File: config.mk
export PLATFORM = asap7
export DESIGN_NAME = led_pattern_gen
export DESIGN_NICKNAME = d
export VERILOG_FILES = /design/src/rtl/led_pattern_gen.sv
export SDC_FILE = /design/constraint.sdc
export NUM_CORES = 1
export LEC_CHECK = 0
export BUFFER_PORTS_ARGS = -buffer_cell BUFx2_ASAP7_75t_R
export CAP_MARGIN = 20
export CORE_MARGIN = 1
export CORE_UTILIZATION = 55
export CORNER = BC
export CTS_BUF_LIST = BUFx2_ASAP7_75t_R
export DETAILED_ROUTE_END_ITERATION = 10
export HOLD_SLACK_MARGIN = 8.0
export PLACE_DENSITY = 0.74
export SLEW_MARGIN = 25
export SYNTH_ARGS = -nofsm -noshare
export SYNTH_HDL_FRONTEND = slang
export SYNTH_SLANG_ARGS = --single-unit
File: constraint.sdc
# times in ps, capacitances in fF
create_clock -name sys_clk -period 740 [get_ports sys_clk]
set_clock_uncertainty 5 [all_clocks]
set_input_delay 0 -clock sys_clk [delete_from_list [all_inputs] [get_ports sys_clk]]
set_output_delay 0 -clock sys_clk [all_outputs]
set_load 2 [all_outputs]
File: src/rtl/led_pattern_gen.sv
// Multi-channel LED pattern generator: per-channel OFF / ON / BLINK / BREATHE
// modes, all paced by one shared prescaler tick and dimmed by a common PWM counter.
module led_pattern_gen #(
  parameter int N_LEDS     = 4,
  parameter int CLK_FREQ   = 50000000,
  parameter int TICK_HZ    = 1000,
  parameter int PWM_BITS   = 8,
  parameter int BOOT_BLINK = 1
) (
  input  logic                                          sys_clk,
  input  logic                                          sys_rst,
  input  logic                                          cfg_valid,
  output logic                                          cfg_ready,
  input  logic [((N_LEDS > 1) ? $clog2(N_LEDS) : 1)-1:0] cfg_chan,
  input  logic [1:0]                                    cfg_mode,
  input  logic [15:0]                                   cfg_period,
  input  logic [PWM_BITS-1:0]                           cfg_duty,
  output logic [N_LEDS-1:0]                             user_led,
  output logic                                          tick
);

  localparam int TICK_DIV = CLK_FREQ / TICK_HZ;
  localparam int PW       = $clog2(TICK_DIV);
  localparam logic [PW-1:0]       PRESC_LAST = PW'(TICK_DIV - 1);
  localparam logic [PW-1:0]       PRESC_ONE  = PW'(1);
  localparam logic [PWM_BITS-1:0] PWM_MAX    = '1;
  localparam logic [PWM_BITS-1:0] PWM_ONE    = PWM_BITS'(1);

  typedef enum logic [1:0] {
    MODE_OFF     = 2'd0,
    MODE_ON      = 2'd1,
    MODE_BLINK   = 2'd2,
    MODE_BREATHE = 2'd3
  } mode_e;

  // Config handshake: a request transfers on any cycle where cfg_valid and
  // cfg_ready are both high; the master holds its fields stable until then.
  logic                cfg_fire;
  logic [31:0]         chan_ext;
  logic                ready_q, ready_d;
  logic [PW-1:0]       presc_q, presc_d;
  logic                tick_q, tick_d;
  logic [PWM_BITS-1:0] pwm_q, pwm_d;
  logic [N_LEDS-1:0]   led_q, led_d;

  mode_e               mode_q     [N_LEDS];
  mode_e               mode_d     [N_LEDS];
  logic [15:0]         period_q   [N_LEDS];
  logic [15:0]         period_d   [N_LEDS];
  logic [PWM_BITS-1:0] duty_q     [N_LEDS];
  logic [PWM_BITS-1:0] duty_d     [N_LEDS];
  logic [15:0]         phase_q    [N_LEDS];
  logic [15:0]         phase_d    [N_LEDS];
  logic                blink_on_q [N_LEDS];
  logic                blink_on_d [N_LEDS];
  logic [PWM_BITS-1:0] level_q    [N_LEDS];
  logic [PWM_BITS-1:0] level_d    [N_LEDS];
  logic                down_q     [N_LEDS];
  logic                down_d     [N_LEDS];

  assign cfg_fire  = cfg_valid & ready_q;
  assign chan_ext  = 32'(cfg_chan);
  assign cfg_ready = ready_q;
  assign user_led  = led_q;
  assign tick      = tick_q;

  always_comb begin
    logic [15:0]         term;
    logic                ev;
    logic [PWM_BITS-1:0] lvl;
    term    = '0;
    ev      = 1'b0;
    lvl     = '0;
    ready_d = 1'b1;
    presc_d = (presc_q == PRESC_LAST) ? '0 : presc_q + PRESC_ONE;
    tick_d  = (presc_q == PRESC_LAST);
    pwm_d   = pwm_q + PWM_ONE;
    led_d   = '0;
    for (int i = 0; i < N_LEDS; i++) begin
      mode_d[i]     = mode_q[i];
      period_d[i]   = period_q[i];
      duty_d[i]     = duty_q[i];
      phase_d[i]    = phase_q[i];
      blink_on_d[i] = blink_on_q[i];
      level_d[i]    = level_q[i];
      down_d[i]     = down_q[i];

      // A zero period behaves as one tick per event.
      term = (period_q[i] == 16'd0) ? 16'd0 : period_q[i] - 16'd1;
      ev   = tick_q && (phase_q[i] == term);
      if (tick_q) phase_d[i] = ev ? 16'd0 : phase_q[i] + 16'd1;

      if (ev) begin
        case (mode_q[i])
          MODE_BLINK: blink_on_d[i] = ~blink_on_q[i];
          MODE_BREATHE: begin
            if (duty_q[i] != '0) begin
              if (!down_q[i]) begin
                level_d[i] = level_q[i] + PWM_ONE;
                if (level_q[i] + PWM_ONE == duty_q[i]) down_d[i] = 1'b1;
              end else begin
                level_d[i] = level_q[i] - PWM_ONE;
                if (level_q[i] == PWM_ONE) down_d[i] = 1'b0;
              end
            end
          end
          default: ;
        endcase
      end

      // An accepted write overrides any event landing on the same edge.
      if (cfg_fire && (chan_ext == 32'(i))) begin
        mode_d[i]     = mode_e'(cfg_mode);
        period_d[i]   = cfg_period;
        duty_d[i]     = cfg_duty;
        phase_d[i]    = 16'd0;
        blink_on_d[i] = 1'b1;
        level_d[i]    = '0;
        down_d[i]     = 1'b0;
      end

      case (mode_q[i])
        MODE_ON:      lvl = duty_q[i];
        MODE_BLINK:   lvl = blink_on_q[i] ? duty_q[i] : '0;
        MODE_BREATHE: lvl = level_q[i];
        default:      lvl = '0;
      endcase
      led_d[i] = (lvl == PWM_MAX) || (pwm_q < lvl);
    end
  end

  always_ff @(posedge sys_clk or posedge sys_rst) begin
    if (sys_rst) begin
      ready_q <= 1'b0;
      presc_q <= '0;
      tick_q  <= 1'b0;
      pwm_q   <= '0;
      led_q   <= '0;
      for (int i = 0; i < N_LEDS; i++) begin
        if ((i == 0) && (BOOT_BLINK == 1)) begin
          mode_q[i]   <= MODE_BLINK;
          period_q[i] <= 16'd500;
          duty_q[i]   <= PWM_MAX;
        end else begin
          mode_q[i]   <= MODE_OFF;
          period_q[i] <= 16'd1;
          duty_q[i]   <= '0;
        end
        phase_q[i]    <= 16'd0;
        blink_on_q[i] <= 1'b1;
        level_q[i]    <= '0;
        down_q[i]     <= 1'b0;
      end
    end else begin
      ready_q <= ready_d;
      presc_q <= presc_d;
      tick_q  <= tick_d;
      pwm_q   <= pwm_d;
      led_q   <= led_d;
      for (int i = 0; i < N_LEDS; i++) begin
        mode_q[i]     <= mode_d[i];
        period_q[i]   <= period_d[i];
        duty_q[i]     <= duty_d[i];
        phase_q[i]    <= phase_d[i];
        blink_on_q[i] <= blink_on_d[i];
        level_q[i]    <= level_d[i];
        down_q[i]     <= down_d[i];
      end
    end
  end

endmodule

Word-level counts from Yosys, hierarchy flattened
Cells that the tools add are included.

word-level totals
  input bits = 31
  word-level logic and storage cells = 226
  output and inout port bits = 6
  register bits = 238

operators by class
  reductions and logical operators = 49
  add/subtract/negate cells = 18
  equal/unequal tests = 32
  magnitude comparators = 4
  mux-type cells = 85
  bitwise gates (word level) = 5

operators with widths
  kind                                                                  number
  16-bit two-way mux                                                    17
  8-bit two-way mux                                                     24
  8-bit case mux with 3 select lines                                    4
  16-bit by 1-bit adder with 16-bit output, second input constant       5
  16-bit == test                                                        4
  16-bit logical NOT                                                    4
  16-bit by 1-bit subtractor with 16-bit output, second input constant  4
  8-bit by 1-bit adder with 8-bit output, second input constant         5
  1-bit two-way mux                                                     40
  2-bit nonzero test                                                    20
  8-bit by 1-bit == test with 1-bit output, second input constant       4
  8-bit == test                                                         4
  8-bit == test, second input constant                                  4
  32-bit logical NOT                                                    1
  8-bit < comparator                                                    4
  8-bit nonzero test                                                    4
  8-bit by 1-bit subtractor with 8-bit output, second input constant    4
  2-bit == test, second input constant                                  10
  16-bit == test, second input constant                                 1
  3-bit AND reduction                                                   4
  2-bit by 1-bit == test with 1-bit output, second input constant       5
  1-bit logical AND                                                     8
  2-bit AND reduction                                                   4
  1-bit logical OR                                                      4
  other kinds (2)                                                       5

Depth between registers and ports, before layout
Gate-level depths: netlist of run 1.

  depth after elaboration = 8
  depth in mapped cells = 13
  depth with buffers taken out = 9

Least setup slack after synthesis of run 1
No wires, ideal clock.

  path type = register to register
  start point = register period_q[52] in the netlist's numbering
  end point = register level_q[30] in the netlist's numbering
  path slack = 406.6 ps
  cell stages (with the launch flop) = 12
  required time = 720.4 ps
  arrival = 313.7 ps
  library setup time = 14.6 ps
  cell sequence = DFFASRHQNx1 BUFx2 AND5x1 BUFx3 AND5x2 XOR2x2 AND5x1 OR4x1 AND4x1 AND4x1 XNOR2x2 AND2x2

on the way
  word-level cells in the longest chain between the ends = 6
  elaborated cells between the ends (all ways) = 7

ends and longest elaborated chain
  item                                                                                 line  text
  start, declared                                                                      48    logic [15:0] period_q [N_LEDS];
  start signal, assigned by index                                                      162   period_q[i] <= period_d[i];
  16-bit by 1-bit subtractor with 16-bit output or 16-bit logical NOT (tied branches)  89    term = (period_q[i] == 16'd0) ? 16'd0 : period_q[i] - 16'd1;
  16-bit two-way mux (*)                                                               89
  16-bit == test (*)                                                                   90    ev = tick_q && (phase_q[i] == term);
  1-bit logical AND (*)                                                                90
  2-bit nonzero test (no source line) (*)                                              -
  3-bit AND reduction (no source line) (*)                                             -
  end signal, assigned by index                                                        166   level_q[i] <= level_d[i];
  end, declared                                                                        56    logic [PWM_BITS-1:0] level_q [N_LEDS];

Every way passes the cells marked *; elsewhere a longest branch is shown, timed or not.
A chain may end at the register's enable or synchronous reset.

Worst setup path after layout of run 1
  start point = register tick_q, in the netlist tick
  end point = register phase_q[31] in the netlist's numbering

on the way
  word-level cells in the longest chain between the ends = 4
  elaborated cells between the ends (all ways) = 5

ends and longest elaborated chain
  item                              line  text
  start, declared                   42    logic tick_q, tick_d;
  start signal, assigned            157   tick_q <= tick_d;
  1-bit logical AND                 90
  16-bit two-way mux (2 in series)  91    if (tick_q) phase_d[i] = ev ? 16'd0 : phase_q[i] + 16'd1;
  16-bit two-way mux                112   if (cfg_fire && (chan_ext == 32'(i))) begin
  end signal, assigned by index     164   phase_q[i] <= phase_d[i];
  end, declared                     52    logic [15:0] phase_q [N_LEDS];

Parallel ways exist; a longest one is shown, timed or not. The select of a mux whose other input is x is not followed.

==> metrics.txt, run 1 <==
gpl congestion=0.579; I/O pins=37; Yosys Warn Count=1; RR Endpoint=phase_q[31]; total of max-cap violations=0; input/output buffers=36; M3 wire len=3.02 mm; Post-Syn Area=261 sq um; combinational share of power=0.356; top cell type's share of synthesized area=0.346; NetSw=474 uW; crit path max-delay cell type=AOI211x1; Worst Path Buf+Inv=2; Req. time, crit path=805 ps; Seq pwr share=0.407; status=completed; Final WS setup=232 ps; hold depth=6; CTS max path bufs=3; number of library cell types mapped by synthesis=51; hold path endpoint=period_q[22]; Syn Inst Count=1946; Slew Limit Fails=0; die area=565 sq um; CP top delay family=compound AO/OA/AOI/OAI gates; gr usage total=0.125; Tmin final=508 ps; number of global-route vias before repair=18400; antenna cell count=0; clk sinks=238; power share of the clock group=0.237; drt via density=7.95; Die Y=23.8 microns; CTS clk-pin slew, worst paths=23 ps; count of state elements after synthesis=238; Commonest cells post-synth=238 x DFFASRHQNx1, 160 x INVx1, 159 x OA21x2, 148 x NAND2x1, 124 x AO21x1; Initial Util=0.556; Seq/Total Area, Yosys=0.346; M2 wire length=2.02 mm; Die Wd=23.8 microns; RSZ-0062 raised after global routing=false; root buffer cell=BUFx2; worst vdd ir=2.61 mV; DP HPWL=3.90 mm; final hold violation count=0; via count=20500; Remaining Overflow, GRT=0; worst reg2reg path depth=9; reg2reg start=tick; DP Worst Slack=240 ps; worst-margin pin slew=211 ps; Hold WS=14.2 ps; Sw Share=0.379; Clk Latency, worst-skew pair=79 ps; worst hold start=cfg_valid; Worst setup SP type=register; P_leak=0.164 uW; Avg Cell Area, Syn=0.134 sq um; ys flop type=DFFASRHQNx1; max incr delay on CP=94 ps; final wirelength=5.91 mm; setup TNS=0 ps; Slew headroom=0.340; worst hold path class=input pin to register; Finish-stage setup viols=0; Avg WL per Cell=2.29 microns; achievable frequency=1970 MHz; synth-to-layout area growth=12.3%; Core Area=469 sq um; DRC violations left=0; critical path arrival=573 ps; largest net degree at the start of global routing=121; Post CTS Setup Buffer Count=0; top cells by area, synth=DFFASRHQNx1 35%, OA21x2 6.2%, XNOR2x2 5.9%; drt pass-1 iters=6; top-count cell post-synth=DFFASRHQNx1; global-route wire length before repair=9.27 mm; Tcrit/Tclk final=0.687; TritonCTS buffer count=43; wire length on M4=734 microns; H-tree level count=2; CTS tree=built; Top cell by count, worst path=OA211x2; fin nets=2425; cell taking the most area after synthesis=DFFASRHQNx1; worst-path fanout max=55; Pint=776 uW; Post-CTS Resized=0; Routed Antenna Nets=0; CP endpoint kind=register; critical path type=register to register; row count=80; R2R setup slack=232 ps; DRT iter0 DRCs=528; power density over cell area=4270 nW/um^2; worst-path cell chain=BUFx3 -> INVx1 -> OA221x2 -> OA211x2 -> AND5x1 -> AND5x2 -> AOI211x1 -> OA211x2 -> AO221x1; fraction of layout cells with a size suffix above 1=0.373; fraction of registers with async set/reset=1.00
[placed cells by master, fill, tap and decap left out, drive strengths merged, types with 24 or more instances in the layout]
master,synthesis,routed
NAND2,149,149
AND2,100,100
OAI21,35,35
DFFASRHQN,238,238
XOR2,39,39
INV,160,174
OR3,88,88
AND4,79,79
AND5,55,55
TIEHI,1,239
AO21,124,124
AOI21,41,41
OR4,36,36
OAI22,24,24
OR2,73,73
NOR2,62,62
OA211,24,24
OA21,159,159
XNOR2,99,99
AND3,113,113
BUF,116,339
[per-stage QoR]
| stage | instances | util | cell area, sq um | total power, uW |
|---|---|---|---|---|
| 5_1_grt | 2581 | 0.624 | 293 | 1290 |
| 2_1_floorplan | 2184 | - | 271 | 883 |
| 4_1_cts | 2572 | 0.622 | 292 | 1240 |
| 3_3_place_gp | 2271 | 0.576 | 270 | 912 |
| 6_report | 2581 | 0.624 | 293 | 1250 |
| 3_5_place_dp | 2271 | 0.576 | 270 | 916 |
[timing repair]
action / 4_1_cts / 5_1_grt
endpoints found under the setup margin: 0 / 0
hold buffers: 229 / 8
hold endpoints to repair: 213 / 23
[power groups by stage]
| stage | clock network [uW] | registers, uW | logic, uW |
|---|---|---|---|
| 2_1_floorplan | 0 | 497 | 385 |
| 3_3_place_gp | 0 | 516 | 395 |
| 6_report | 297 | 509 | 444 |
| 5_1_grt | 318 | 512 | 461 |
| 4_1_cts | 299 | 507 | 438 |
| 3_5_place_dp | 0 | 517 | 399 |
[per-layer routing]
layer	part of all wire	global-route usage	vias to the layer above
M7	0.00034	0.000598	-
M6	0	0	2
M5	0.023	0.0220	2
M4	0.12	0.0290	143
M3	0.51	0.265	1356
M2	0.34	0.291	11400
M1	-	-	7579
[area by class of cell]
class                           count  area, sq um
Multi-Input combinational cell   1431          154
Timing Repair Buffer              281         20.9
Tap cell                          160         4.67
Inverter                          160         7.03
Tie cell                          239         10.5
Clock buffer                       58         4.23
Fill cell                        2431          176
Sequential cell                   238         90.2
Clock inverter                     14        0.816
[worst register-to-register path, stage by stage (launching register included)]
cell	delay, ps
DFFASRHQNx1	41
BUFx3	42
INVx1	97
OA221x2	33
OA211x2	19
AND5x1	34
AND5x2	37
AOI211x1	94
OA211x2	75
AO221x1	23
[sequential cells by signal, summed over array words and instances, names as in the netlist]
signal	flops
user_led	4
pwm_q	8
tick	1
down_q	4
blink_on_q	4
phase_q	64
mode_q	8
cfg_ready	1
duty_q	32
level_q	32
period_q	64
presc_q	16
[cell families after synthesis]
family          after synthesis  share of synthesized area
simple gates                795                      0.291
flops                       238                      0.346
fa+ha+maj                    12                    0.00604
compound gates              486                      0.210
buf+inv                     276                     0.0617
other cells                   1                   0.000168
xor+xnor                    138                     0.0852
[worst max-delay path by stage]
stage          startpoint            end  slack, ps  depth (start not counted)
6_report             tick    phase_q[31]        232                          9
5_1_grt              tick    phase_q[31]        209                          9
4_1_cts              tick    phase_q[31]        235                          9
3_5_place_dp         tick    phase_q[31]        240                          9
3_3_place_gp         tick    phase_q[31]        248                          9
2_1_floorplan     sys_rst  blink_on_q[0]         96                          1
Note: power is estimated with default switching activity, not from simulation.
==> run 2: changes to the inputs <==
Settings changed: ABC_AREA set to 1, PLACE_DENSITY 0.74 to 0.76.
Clock period 740 ps to 465 ps, I/O delays scaled along.
==> metrics.txt, run 2 <==
DRC violations left=0; CTS clk-pin slew, worst paths=21 ps; synth-to-layout area growth=12.2%; total of max-cap violations=0; worst-margin pin slew=222 ps; Slew headroom=0.306; power density over cell area=8920 nW/um^2; Routed Antenna Nets=0; Commonest cells post-synth=314 x NAND2x1, 275 x INVx1, 238 x DFFASRHQNx1, 234 x NOR2x1, 207 x XOR2x2; fraction of registers with async set/reset=1.00; fin nets=2680; TritonCTS buffer count=45; Req. time, crit path=520 ps; CP endpoint kind=register; Die Y=24.6 microns; Initial Util=0.558; reg2reg start=period_q[16]; CP top delay family=simple AND/OR/NAND/NOR gates; worst-path fanout max=16; Clk Latency, worst-skew pair=78 ps; largest net degree at the start of global routing=91; ys flop type=DFFASRHQNx1; worst hold path class=input pin to register; critical path launch point=period_q[16]; gr usage total=0.117; via count=20400; Avg Cell Area, Syn=0.131 sq um; Worst Path Buf+Inv=1; number of library cell types mapped by synthesis=42; hold buffers post-CTS=232; antenna cell count=0; drt via density=7.15; RSZ-0062 raised after global routing=false; fraction of layout cells with a size suffix above 1=0.262; H-tree level count=2; Yosys Warn Count=1; Tcrit/Tclk final=0.873; Worst setup SP type=register; setup TNS=0 ps; NetSw=1230 uW; Post CTS Setup Buffer Count=0; most common cell after layout, fill and taps aside=BUFx2; fin util=0.626; power share of the clock group=0.176; worst hold start=cfg_period[11]; row count=83; Post-Syn Area=282 sq um; drt pass-1 iters=4; Slew Limit Fails=0; status=completed; Seq pwr share=0.311; DRT iter0 DRCs=446; final wirelength=5.89 mm; critical path type=register to register; M3 wire len=2.94 mm; highest-count cells in the layout ignoring fill and taps=336 x BUFx2, 314 x NAND2x1, 274 x INVx1; cell taking the most area after synthesis=DFFASRHQNx1; crit path max-delay cell type=DFFASRHQNx1; global-route wire length before repair=9.44 mm; combinational share of power=0.513; CTS max path bufs=3; Tmin final=406 ps; FILL cells=2570; Sw Share=0.437; number of global-route vias before repair=18800; register area=90.2 sq um; die area=608 sq um; CTS tree=built; Top cell by count, worst path=NAND2x2; Die Wd=24.6 microns; Core Area=506 sq um; Top Registers=period_q (64), phase_q (64); top cells by area, synth=DFFASRHQNx1 32%, XOR2x2 12%, NAND2x1 9.7%; Syn Inst Count=2160; wire length on M4=654 microns; count of state elements after synthesis=238; clk sinks=238; achievable frequency=2460 MHz; worst-path cell chain=NAND2x2 -> NOR2x1 -> BUFx3 -> NAND2x1 -> NOR2x1 -> NAND2x2 -> OAI21x1 -> XOR2x2 -> NAND2x1 -> NOR3x1 -> AOI21x1 -> NAND2x2 -> OAI21x1; gpl congestion=0.587; post-route cell area=317 sq um; DP HPWL=4.12 mm; critical path arrival=461 ps; Seq/Total Area, Yosys=0.320; max incr delay on CP=65 ps; M2 wire length=2.15 mm; Pint=1590 uW; Finish-stage setup viols=0; top-count cell post-synth=NAND2x1; Remaining Overflow, GRT=0; P_leak=0.172 uW; input/output buffers=36; Avg WL per Cell=2.07 microns; top sig layer=M6; I/O pins=37; final hold violation count=0; multi-input logic area=172 sq um; dpl cell area=294 sq um; root buffer cell=BUFx2; top cell type's share of synthesized area=0.320; worst vdd ir=2.89 mV
[run 2: cell types whose count changed after synthesis, moves of 55 or more]
cell     previous run  this run
AND2x2             99        44
INVx1             160       275
NAND2x1           148       314
NOR2x1             62       234
OA21x2            159        14
OAI21x1            35       169
OR2x2              73         9
OR3x1              86         5
XNOR2x2            96         8
XOR2x2             38       207
[run 2: worst paths after layout]
check                               end  slack [ps]  depth (start not counted)
hold / removal             period_q[27]          15                          8
hold reg to reg              presc_q[0]          32                          0
setup / recovery            phase_q[31]          59                         13
max in group asynchronous  period_q[50]         308                         10
setup reg to reg            phase_q[31]          59                         13
min in group asynchronous   phase_q[38]          24                         10
[run 2: metrics by stage]
step                      worst slack (ps)  hold WS (ps)  total power [uW]  instances
after floorplan                        129         -2.08              2150       2398
after global placement                76.6          14.4              2250       2534
after CTS                             64.9          8.27              2820       2844
after detailed placement              68.8          16.8              2270       2534
after global routing                  49.7          8.86              2930       2846
final                                 59.0          14.5              2820       2846
[run 2: logic make-up (layout without fill, tap and decap cells)]
family,count (synthesis),in the layout,synth area share
buffers and inverters,359,641,0.0697
DFF,238,238,0.320
and+or+nand+nor,877,877,0.303
xor gates and xnor gates,216,216,0.123
AOI/OAI and AO/OA,467,467,0.183
adders and majority gates,2,2,0.000930
other,1,239,0.000155
[run 2: tightest hold or removal path: cells and delay by family]
family | cells | cell delay, ps
buf+inv | 7 | 90
compound gates | 1 | 17
[run 2: layer usage]
layer | GRT usage | vias up
M1 | - | 7736
M2 | 0.286 | 11200
M3 | 0.244 | 1308
M4 | 0.0190 | 128
M5 | 0.0238 | 3
M6 | 0 | 0
M7 | 0 | -
[run 2: area by class of cell]
| cell class | instances | share of cell area |
|---|---|---|
| clock buffer | 67 | 0.0154 |
| clock inverter | 11 | 0.00203 |
| inverter | 277 | 0.0385 |
| multi-input combinational | 1562 | 0.544 |
| sequential | 238 | 0.285 |
| tap | 166 | 0.0153 |
| tie | 239 | 0.0330 |
| timing repair buffer | 286 | 0.0671 |
[run 2: power groups by stage]
stage	sequential [uW]	clock (uW)	combinational [uW]
floorplan	843	0	1310
global placement	891	0	1360
detailed placement	892	0	1380
CTS	877	505	1440
global route	887	536	1510
finish	879	498	1450
